**config.mk**
```make
export PLATFORM = ihp-sg13g2
export DESIGN_NAME = serial_rx_ctrl
export DESIGN_NICKNAME = d
export VERILOG_FILES = /design/src/rtl/serial_rx_ctrl.sv
export SDC_FILE = /design/constraint.sdc
export NUM_CORES = 1
export LEC_CHECK = 0
export BUFFER_PORTS_ARGS = -buffer_cell sg13g2_buf_2
export CAP_MARGIN = 20
export CORE_MARGIN = 30
export CORE_UTILIZATION = 64
export DETAILED_ROUTE_END_ITERATION = 12
export HOLD_SLACK_MARGIN = 0.06
export PLACE_DENSITY_LB_ADDON = 0.2
export RECOVER_POWER = 50
export SYNTH_ARGS = -nofsm -noshare
export SYNTH_HDL_FRONTEND = slang
export SYNTH_SLANG_ARGS = --single-unit
```
**constraint.sdc**
```tcl
create_clock -name clk -period 2.35 [get_ports clk]
set_input_delay 0.47 -clock clk [delete_from_list [all_inputs] [get_ports clk]]
set_output_delay 0.47 -clock clk [all_outputs]
set_load 0.02 [all_outputs]
```
**src/rtl/serial_rx_ctrl.sv**
```systemverilog
// Byte-level frame receiver: N_WORD 16-bit words (high byte first) plus a CRC-16/CCITT-FALSE trailer.
// Optional SERIAL_RX_ERR_CNT_EN adds a saturating error counter output err_cnt.
module serial_rx_ctrl #(
  parameter logic [7:0]  N_WORD  = 8'h01,
  parameter logic [15:0] TIMEOUT = 16'd5000
) (
  input  logic        clk,
  input  logic        reset,
  input  logic [7:0]  byte_in,
  input  logic        rx_done,
  input  logic        rx_err,
  output logic [15:0] data_out,
  output logic [7:0]  data_select,
  output logic        data_wr,
  output logic        ready,
  output logic        frame_ok,
  output logic        crc_err,
  output logic        frm_err,
  output logic [2:0]  state
`ifdef SERIAL_RX_ERR_CNT_EN
  ,
  output logic [7:0]  err_cnt
`endif
);

  typedef enum logic [2:0] {
    S_IDLE   = 3'b000,
    S_RX_HI  = 3'b001,
    S_RX_LO  = 3'b010,
    S_CRC_HI = 3'b011,
    S_CRC_LO = 3'b100,
    S_CHECK  = 3'b101
  } state_t;

  state_t      state_q, state_d;
  logic        prev_done_q;
  logic [7:0]  hi_q, hi_d;
  logic [7:0]  idx_q, idx_d;
  logic [15:0] crc_q, crc_d;
  logic [15:0] cnt_q, cnt_d;
  logic [15:0] data_out_q, data_out_d;
  logic [7:0]  data_select_q, data_select_d;
  logic        data_wr_q, data_wr_d;
  logic        ready_q;
  logic        frame_ok_q, frame_ok_d;
  logic        crc_err_q, crc_err_d;
  logic        frm_err_q, frm_err_d;

  logic        ev, good_ev, bad_ev, in_frame, timed_out;
  logic [15:0] crc_upd, crc_first;

  function automatic logic [15:0] crc_step(input logic [15:0] crc, input logic [7:0] b);
    logic [15:0] c;
    c = crc ^ {b, 8'h00};
    for (int i = 0; i < 8; i++) begin
      c = c[15] ? ((c << 1) ^ 16'h1021) : (c << 1);
    end
    return c;
  endfunction

  // Handshake: a byte is offered when rx_done rises (valid); there is no
  // backpressure, so every rising edge is consumed in the cycle it is seen.
  assign ev        = rx_done && !prev_done_q;
  assign good_ev   = ev && !rx_err;
  assign bad_ev    = ev && rx_err;
  assign crc_upd   = crc_step(crc_q, byte_in);
  assign crc_first = crc_step(16'hFFFF, byte_in);
  assign in_frame  = (state_q == S_RX_HI) || (state_q == S_RX_LO) ||
                     (state_q == S_CRC_HI) || (state_q == S_CRC_LO);
  // Abort edge chosen so the frm_err pulse lands TIMEOUT cycles after the last event cycle.
  assign timed_out = (cnt_q == TIMEOUT - 16'd2);

  always_comb begin
    state_d       = state_q;
    hi_d          = hi_q;
    idx_d         = idx_q;
    crc_d         = crc_q;
    cnt_d         = cnt_q + 16'd1;
    data_out_d    = data_out_q;
    data_select_d = data_select_q;
    data_wr_d     = 1'b0;
    frame_ok_d    = 1'b0;
    crc_err_d     = 1'b0;
    frm_err_d     = 1'b0;

    case (state_q)
      S_IDLE: begin
        cnt_d         = 16'd0;
        idx_d         = 8'd0;
        data_select_d = 8'd0;
        if (bad_ev) begin
          frm_err_d = 1'b1;
        end else if (good_ev) begin
          hi_d    = byte_in;
          crc_d   = crc_first;
          state_d = S_RX_LO;
        end
      end
      S_RX_HI: begin
        if (good_ev) begin
          hi_d    = byte_in;
          state_d = S_RX_LO;
        end
      end
      S_RX_LO: begin
        if (good_ev) begin
          data_out_d    = {hi_q, byte_in};
          data_select_d = idx_q;
          data_wr_d     = 1'b1;
          if (idx_q == N_WORD - 8'd1) begin
            state_d = S_CRC_HI;
          end else begin
            idx_d   = idx_q + 8'd1;
            state_d = S_RX_HI;
          end
        end
      end
      S_CRC_HI: begin
        if (good_ev) state_d = S_CRC_LO;
      end
      S_CRC_LO: begin
        if (good_ev) begin
          state_d    = S_CHECK;
          frame_ok_d = (crc_upd == 16'h0000);
          crc_err_d  = (crc_upd != 16'h0000);
        end
      end
      S_CHECK: state_d = S_IDLE;
      default: state_d = S_IDLE;
    endcase

    if (in_frame) begin
      if (good_ev) begin
        cnt_d = 16'd0;
        crc_d = crc_upd;
      end else if (bad_ev || timed_out) begin
        frm_err_d = 1'b1;
        state_d   = S_IDLE;
      end
    end

    if (state_d == S_IDLE) begin
      crc_d = 16'hFFFF;
      cnt_d = 16'd0;
    end
  end

  always_ff @(posedge clk) begin
    prev_done_q <= rx_done;
  end

  always_ff @(posedge clk) begin
    if (!reset) begin
      state_q       <= S_IDLE;
      hi_q          <= 8'd0;
      idx_q         <= 8'd0;
      crc_q         <= 16'hFFFF;
      cnt_q         <= 16'd0;
      data_out_q    <= 16'd0;
      data_select_q <= 8'd0;
      data_wr_q     <= 1'b0;
      ready_q       <= 1'b0;
      frame_ok_q    <= 1'b0;
      crc_err_q     <= 1'b0;
      frm_err_q     <= 1'b0;
    end else begin
      state_q       <= state_d;
      hi_q          <= hi_d;
      idx_q         <= idx_d;
      crc_q         <= crc_d;
      cnt_q         <= cnt_d;
      data_out_q    <= data_out_d;
      data_select_q <= data_select_d;
      data_wr_q     <= data_wr_d;
      ready_q       <= (state_d == S_IDLE);
      frame_ok_q    <= frame_ok_d;
      crc_err_q     <= crc_err_d;
      frm_err_q     <= frm_err_d;
    end
  end

`ifdef SERIAL_RX_ERR_CNT_EN
  logic [7:0] err_cnt_q;

  always_ff @(posedge clk) begin
    if (!reset) begin
      err_cnt_q <= 8'd0;
    end else if ((crc_err_d || frm_err_d) && (err_cnt_q != 8'hFF)) begin
      err_cnt_q <= err_cnt_q + 8'd1;
    end
  end

  assign err_cnt = err_cnt_q;
`endif

  assign data_out    = data_out_q;
  assign data_select = data_select_q;
  assign data_wr     = data_wr_q;
  assign ready       = ready_q;
  assign frame_ok    = frame_ok_q;
  assign crc_err     = crc_err_q;
  assign frm_err     = frm_err_q;
  assign state       = state_q;

endmodule

```
==> results.yml, run 1 <==
global_routing:
  grt_overflow: 0
  grt_usage: 0.06234
  grt_max_degree: 17
  grt_pass1_vias: 3191
  antenna_found_initial: 0
  grt_pass1_wl_mm: 20.66
clocking:
  clk_latency_ps: 340
  cts-resized-gates: 0
  ctsLongestPathBuffers: 2
  path_clk_slew_ps: 30
  clock-sinks: 81
  cts_buffers: 17
  cts_tree: "built"
  root_buffer: "buf_4"
  postCtsHoldBufs: 0
  htree_levels: 4
  cts_setup_buffers: 0
floorplanning:
  die_x_um: 171.6
  die_h_um: 171.6
  start_util: 0.6532
  ios: 44
  rows: 29
  dieArea_um2: 29460
  taps: 0
  coreArea_um2: 12210
drt:
  final_antenna_net_count: 0
  routed_wl_mm: 13.30
  drc: 0
  vias_per_cell: 5.472
  first_pass_iters: 4
  vias: 3294
  drt-initial-drc-count: 222
  wl_per_cell_um: 22.10
cells_and_area:
  antenna_cells: 0
  fin_area_um2: 9072
  fill_cells: 585
  drive_above_1_share: 0.05482
  nets: 601
  post-route-util: 0.7432
  area_delta_synth_final_pct: 13.77
hold_path:
  hold_path_end: "prev_done_q$_DFF_P_"
  hold_class: "in -> reg"
  min_from: "rx_done"
  holdPathStages: 1
timing:
  min_period_ps: 1546
  worst_slew_pin_slew_ps: 304.5
  drv_slew: 0
  fin_setup_tns_ps: 0
  fmax_ghz: 0.6466
  skew_ps: 7.625
  fanout_violations: 1
  period_share: 0.6581
  setup_viol: 0
  setup_ws_ps: 803.5
  slew-limit-headroom: 0.8786
  hold_violations: 0
  rsz0062_at_grt: "no"
worst_setup_path:
  worstReg2RegStart: "state[0]$_SDFF_PN0_"
  ff2ff_setup_slack_ps: 800
  worstPathArrival_ps: 1760
  required_ps: 2560
  cp_max_fo: 7
  r2r-end: "crc_q[13]$_SDFF_PP1_"
  critical_path_class: "reg -> reg"
  end_kind: "register"
  reg2regPathDepth: 8
  cp-start-kind: "register"
placement:
  postPlaceCellArea_um2: 8667
  portBuffers: 43
  dpl_worst_slack_ps: 687.4
  hpwl_mm: 10.37
  gp_congestion: 0.4837
power_and_ir_drop:
  pwr-share-clk: 0.314
  peakVddDrop_mv: 4.150
  sequentialPowerShare: 0.636
  cellInternalPower_mw: 2.420
  totalPowerFinal_mw: 2.898
  power_density_nw_per_um2: 319.5
  share_comb_of_total_power: 0.050
  leakage_nw: 236.1
  p_sw_uw: 478.0
  switching_share: 0.1649
synthesis:
  syn_inst: 458
  synth_warnings: 1
  ys_ff_latch: 81
  synth.avg_cell_area_um2: 17.41
  synth_cell_types: 33
  netlist_area_um2: 7974
  yosysSeqAreaShare: 0.4976
flow_run:
  max-cap-violations: 0
run_status:
  status: "finished, violations left"
  failed_checks: "fanout limit"
## Yosys cell counts, drive strengths merged
library cell,n,share of area
a21o,2,0.0032
a21oi,17,0.019
a221oi,3,0.0055
a22oi,11,0.015
and2,21,0.024
and3,5,0.0080
and4,3,0.0055
buf,35,0.057
dfrbpq,81,0.50
inv,12,0.0082
mux2,17,0.039
nand2,39,0.035
nand2b,15,0.017
nand3,17,0.019
nand3b,1,0.0016
nand4,12,0.016
nor2,58,0.055
nor2b,3,0.0034
nor3,3,0.0043
nor4,6,0.0082
o21ai,21,0.024
or2,5,0.0059
tiehi,1,0.00091
xnor2,40,0.073
xor2,30,0.055
## metal layers
layer	routed length, um	vias up	GRT usage	share of wire
Metal5	0	-	0	0
Metal4	484	0	0	0.036
Metal3	5019	92	0.08486	0.38
Metal2	7800	1426	0.1747	0.59
Metal1	-	1776	-	-
## cells in the final DEF (no fill, tap or decap), drive strengths merged, types with 5 or more instances in the layout
master and count:
a21oi 17, a22oi 11, and2 21, and3 5
buf 84, dfrbpq 81, inv 27, mux2 17
nand2 39, nand2b 15, nand3 17, nand4 12
nor2 58, nor4 6, o21ai 21, or2 5
tiehi 81, xnor2 40, xor2 30
## cells by family (layout without fill, tap and decap cells)
| group | count (synthesis) | count (layout) | synth area share |
|---|---|---|---|
| buf+inv | 47 | 111 | 0.06485 |
| mux | 17 | 17 | 0.03868 |
| compound gates | 54 | 54 | 0.06685 |
| flops | 81 | 81 | 0.4976 |
| simple gates | 188 | 188 | 0.2037 |
| xor+xnor | 70 | 70 | 0.1274 |
| other cells | 1 | 81 | 0.0009102 |
## power by group through the flow
stage	Combinational [mW]	Clock [mW]	Sequential [mW]
5_1_grt	0.159	0.989	1.84
3_3_place_gp	0.137	0	1.86
2_1_floorplan	0.115	0	1.86
6_report	0.144	0.911	1.84
3_5_place_dp	0.140	0	1.86
4_1_cts	0.141	0.933	1.84
## how the worst max path moves through the flow
stage,startpoint,to,slack [ps],depth (start not counted)
final,state[0]$_SDFF_PN0_,crc_q[13]$_SDFF_PP1_,800,8
after global routing,state[0]$_SDFF_PN0_,crc_q[13]$_SDFF_PP1_,710,8
after CTS,state[0]$_SDFF_PN0_,crc_q[13]$_SDFF_PP1_,830,8
after detailed placement,byte_in[7],crc_q[15]$_SDFF_PP1_,690,7
after global placement,rx_done,data_out[4]$_SDFFE_PN0P_,730,7
after floorplan,byte_in[7],crc_q[15]$_SDFF_PP1_,930,7
## per-stage QoR
step                      hold WS [ps]  instances
after floorplan                  277.7        538
after global placement           289.8        570
after detailed placement         295.6        570
after CTS                        220.4        602
after global routing             209.1        602
final                            241.4        602
## cell type report
class	instances	area, um2	area share
timing repair buffer	67	508.0	0.05600
clock inverter	15	81.65	0.009000
tie	81	587.9	0.06480
multi-input combinational	329	3469	0.3824
clock buffer	17	391.9	0.04320
inverter	12	65.32	0.007200
sequential	81	3968	0.4374
## critical path, cell delays in order (launching register included)
cell	delay [ps]
dfrbpq_1	210
buf_1	130
nor2_1	260
nand2_1	210
buf_1	180
nor2_1	210
nand2_1	100
o21ai_1	60
o21ai_1	70
## state kept, by name (all words and copies together) (netlist names)
register     count
data_wr          1
crc_err          1
crc_q           16
prev_done_q      1
state            3
data_out        16
data_select      8
frm_err          1
frame_ok         1
hi_q             8
ready            1
idx_q            8
cnt_q           16
Power figures use the tool's default switching activity.
==> run 2: changes to the inputs <==
CORE_UTILIZATION = 59   (was 64)
clock period = 1.6 ns   (was 2.35 ns; I/O delays follow)
==> results.yml, run 2 (same netlist as run 1, synthesis figures left out) <==
clocking:
  cts_tree: "built"
  clock-sinks: 81
  cts-resized-gates: 0
  clk_latency_ps: 330
  cts_buffers: 17
  htree_levels: 4
  ctsLongestPathBuffers: 2
  path_clk_slew_ps: 40
  root_buffer: "buf_4"
worst_setup_path:
  cp.depth: 9
  r2r-end: "cnt_q[8]$_SDFF_PP0_"
  worstPathArrival_ps: 1670
  required_ps: 1820
  critical_path_class: "in -> reg"
  slowest_stage: "dlygate4sd3_1"
  reg2regPathDepth: 7
  cp-startpoint: "rx_done"
  cp-start-kind: "primary input"
  ff2ff_setup_slack_ps: 250
  crit_buf_inv: 4
  end_kind: "register"
  crit_chain: "dlygate4sd3_1 -> buf_2 -> nand2b_1 -> nor2_2 -> nand3_1 -> buf_4 -> buf_1 -> mux2_1 -> and2_1"
  worstReg2RegStart: "cnt_q[0]$_SDFF_PP0_"
  cp_max_fo: 8
  critPathMaxStageDelay_ps: 350
  endpoint: "data_out[15]$_SDFFE_PN0P_"
  crit_family: "buffers and inverters"
cells_and_area:
  antenna_cells: 0
  nets: 608
  layout_common_cells: "81 x dfrbpq_1, 81 x tiehi, 61 x buf_1"
  area_delta_synth_final_pct: 14.70
  post-route-util: 0.6972
  drive_above_1_share: 0.05911
placement:
  gp_congestion: 0.5027
  hpwl_mm: 10.56
  portBuffers: 43
timing:
  worst_slew_pin_slew_ps: 354.4
  fanout_violations: 1
  rsz0062_at_grt: "no"
  skew_ps: 5.625
  slew-limit-headroom: 0.8587
  drv_slew: 0
  setup_viol: 0
  hold_violations: 0
  min_period_ps: 1455
  period_share: 0.9094
  fmax_ghz: 0.6872
  fin_setup_tns_ps: 0
floorplanning:
  die_x_um: 176.3
  start_util: 0.6079
  dieArea_um2: 31070
  rows: 30
  die_h_um: 176.3
  taps: 0
  coreArea_um2: 13120
  ios: 44
drt:
  wl_per_cell_um: 22.08
  drc: 0
  first_pass_iters: 4
  vias: 3302
  vias_per_cell: 5.422
  drt-initial-drc-count: 155
  final_antenna_net_count: 0
  routed_wl_mm: 13.44
global_routing:
  metal4_usage: 0
  grt_usage: 0.06062
  grt_max_degree: 17
  antenna_found_initial: 0
  grt_pass1_vias: 3345
  use_metal2: 0.1650
  grt_overflow: 0
  grt_busiest_layer: "Metal2"
  grt_pass1_wl_mm: 21.58
  metal3_usage: 0.08645
hold_path:
  hold_class: "in -> reg"
power_and_ir_drop:
  power_density_nw_per_um2: 466.6
  peakVddDrop_mv: 5.745
  leakage_nw: 285.3
run_status:
  status: "finished, violations left"
  failed_checks: "fanout limit"
flow_run:
  max-cap-violations: 0
==> run 2: changes by cell type in the layout (fill, tap and decap cells not counted), sizes merged <==
cell         before  now
dlygate4sd3       0    1
buf              84   90
==> run 2: final cells by class <==
cell class / count / area (um2)
clock buffers: 17 / 391.9
clock inverters: 15 / 81.65
fillers: 671 / 3972
inverters: 12 / 65.32
multi-input cells: 329 / 3478
flip-flops and latches: 81 / 3968
tie cells: 81 / 587.9
repair buffers: 74 / 573.4
==> run 2: through the flow <==
stage | cells | setup slack (ps) | total power [mW] | hold WS [ps] | cell area [um2]
after floorplan | 538 | 296.5 | 2.904 | 277.7 | 8555
after global placement | 576 | 202.5 | 2.941 | 292.8 | 8718
after detailed placement | 576 | 137.2 | 2.945 | 297.7 | 8718
after CTS | 608 | 227.2 | 4.293 | 72.30 | 9192
after global routing | 609 | 45.85 | 4.399 | 168.4 | 9146
final | 609 | 144.9 | 4.268 | 185.3 | 9146
==> run 2: what timing repair did <==
item	CTS	global route
hold endpoints to repair	0	1
setup buffers	0	0
hold buffers	0	1
setup endpoints to repair	0	0
==> run 2: worst min-delay path by stage <==
stage / startpoint / to / slack, ps / depth (start not counted)
after floorplan: cnt_q[0]$_SDFF_PP0_ / cnt_q[0]$_SDFF_PP0_ / 280 / 1
after global placement: data_select[0]$_SDFFE_PN0P_ / data_select[0]$_SDFFE_PN0P_ / 290 / 2
after detailed placement: data_select[0]$_SDFFE_PN0P_ / data_select[0]$_SDFFE_PN0P_ / 300 / 2
after CTS: rx_done / prev_done_q$_DFF_P_ / 70 / 1
after global routing: byte_in[3] / hi_q[3]$_SDFFE_PN0P_ / 170 / 3
final: byte_in[3] / hi_q[3]$_SDFFE_PN0P_ / 190 / 3
==> run 2: worst reg2reg max path, stage by stage, from the launching register on <==
cell and delay, ps:
dfrbpq_1 220, nor4_1 180, nand4_1 140, o21ai_1 170
or2_1 160, or2_2 130, buf_1 150, nor2_1 80
==> run 2: where the power goes <==
part           total, mW  internal (mW)  switching, mW
sequential          2.71           2.70        0.00772
clock               1.35          0.782          0.564
combinational      0.216         0.0775          0.138
==> run 2: layer usage <==
layer	routed length [um]	up-vias
Metal5	36	-
Metal2	7551	1421
Metal4	498	4
Metal3	5357	91
Metal1	-	1786
==> run 3: changes to the inputs <==
==> constraint.sdc (replaced) <==
create_clock -name clk -period 1.6 [get_ports clk]
set_input_delay 0.24 -clock clk [delete_from_list [all_inputs] [get_ports clk]]
set_output_delay 0.24 -clock clk [all_outputs]
set_load 0.02 [all_outputs]
==> results.yml, run 3 (same netlist as run 1, synthesis figures left out) <==
run_status:
  status: "finished, violations left"
  failed_checks: "fanout limit"
drt:
  final_antenna_net_count: 0
  metal4_length_um: 321
  drc: 0
  routed-wl-metal3_mm: 5.474
  wl_metal2_mm: 7.674
  drt-initial-drc-count: 141
  wl_per_cell_um: 22.19
  first_pass_iters: 4
  vias: 3341
  routed_wl_mm: 13.47
  vias_per_cell: 5.504
cells_and_area:
  layout_common_cells: "81 x dfrbpq_1, 81 x tiehi, 58 x buf_1"
  antenna_cells: 0
  area_delta_synth_final_pct: 14.38
  drive_above_1_share: 0.05766
  fill_cells: 632
  nets: 606
  fin_area_um2: 9121
hold_path:
  holdPathStages: 3
  hold_path_end: "hi_q[2]$_SDFFE_PN0P_"
  min_from: "byte_in[2]"
  hold_class: "in -> reg"
floorplanning:
  ios: 44
  die_x_um: 176.3
  start_util: 0.6079
  taps: 0
  rows: 30
  die_h_um: 176.3
  dieArea_um2: 31070
  coreArea_um2: 13120
worst_setup_path:
  end_kind: "register"
  worstPathArrival_ps: 1680
  cp-start-kind: "primary input"
  worstReg2RegStart: "cnt_q[0]$_SDFF_PP0_"
  cp_max_fo: 8
  required_ps: 1820
  critical_path_class: "in -> reg"
  reg2regPathDepth: 7
  ff2ff_setup_slack_ps: 230
  r2r-end: "cnt_q[11]$_SDFF_PP0_"
global_routing:
  grt_max_degree: 17
  grt_usage: 0.05932
  antenna_found_initial: 0
  grt_overflow: 0
  grt_pass1_vias: 3342
  grt_pass1_wl_mm: 21.29
flow_run:
  max-cap-violations: 0
power_and_ir_drop:
  leakage_nw: 292.8
  power_density_nw_per_um2: 468.7
  peakVddDrop_mv: 6.054
  totalPowerFinal_mw: 4.275
clocking:
  ctsLongestPathBuffers: 2
  root_buffer: "buf_4"
  cts_setup_buffers: 0
  cts_tree: "built"
  path_clk_slew_ps: 40
  clk_latency_ps: 340
  clock-sinks: 81
  htree_levels: 4
  cts_buffers: 17
timing:
  fmax_ghz: 0.6846
  slew-limit-headroom: 0.8581
  rsz0062_at_grt: "no"
  fanout_violations: 1
  min_period_ps: 1461
  drv_slew: 0
  period_share: 0.9129
  fin_setup_tns_ps: 0
  skew_ps: 11.09
  worst_slew_pin_slew_ps: 355.7
  setup_viol: 0
  hold_violations: 0
  hold-worst-slack_ps: 101.9
  setup_ws_ps: 139.4
placement:
  hpwl_mm: 10.36
  dpl_worst_slack_ps: 117.6
  postPlaceCellArea_um2: 8700
  portBuffers: 43
  gp_congestion: 0.5017
run 3: final cells by class:
| type | instances | area (um2) | share of cell area |
|---|---|---|---|
| tie | 81 | 587.9 | 0.06445 |
| inverter | 12 | 65.32 | 0.007161 |
| sequential | 81 | 3968 | 0.4351 |
| multi-input combinational | 329 | 3471 | 0.3805 |
| clock buffer | 17 | 391.9 | 0.04297 |
| timing repair buffer | 72 | 555.2 | 0.06087 |
| clock inverter | 15 | 81.65 | 0.008952 |
run 3: through the flow:
stage / instances / util
floorplan: 538 / -
finish: 607 / 0.6953
detailed placement: 574 / 0.6632
CTS: 607 / 0.7006
global route: 607 / 0.6953
global placement: 574 / 0.6632
run 3: worst max path at each step:
stage,cells after the start,end,slack [ps],startpoint
4_1_cts,9,data_out[7]$_SDFFE_PN0P_,100,rx_done
5_1_grt,9,data_out[14]$_SDFFE_PN0P_,60,rx_done
2_1_floorplan,9,cnt_q[15]$_SDFF_PP0_,300,cnt_q[0]$_SDFF_PP0_
6_report,9,data_out[14]$_SDFFE_PN0P_,140,rx_done
3_3_place_gp,8,data_out[6]$_SDFFE_PN0P_,190,rx_done
3_5_place_dp,8,data_out[7]$_SDFFE_PN0P_,120,rx_done
run 3: what timing repair did:
| item | 4_1_cts | 5_1_grt |
|---|---|---|
| hold endpoints to repair | 1 | 0 |
| resized for setup | 0 | 0 |
| hold buffers | 1 | 0 |
run 3: critical path, cell delays in order:
cell           delay [ps]
dlygate4sd3_1         350
buf_2                  80
nand2b_1              110
nor2_2                150
nand3_1               160
buf_1                 170
buf_2                 160
mux2_1                160
and2_1                 90
run 3: where the power goes:
part / switching [mW] / internal [mW]
clock network: 0.569 / 0.783
registers: 0.00747 / 2.70
logic: 0.139 / 0.0773
total: 0.716 / 3.56
run 3: per-layer routing:
metal / track usage / share of wire
Metal2: 0.1591 / 0.57
Metal3: 0.08645 / 0.41
Metal4: 0 / 0.024
Metal5: 0 / 0
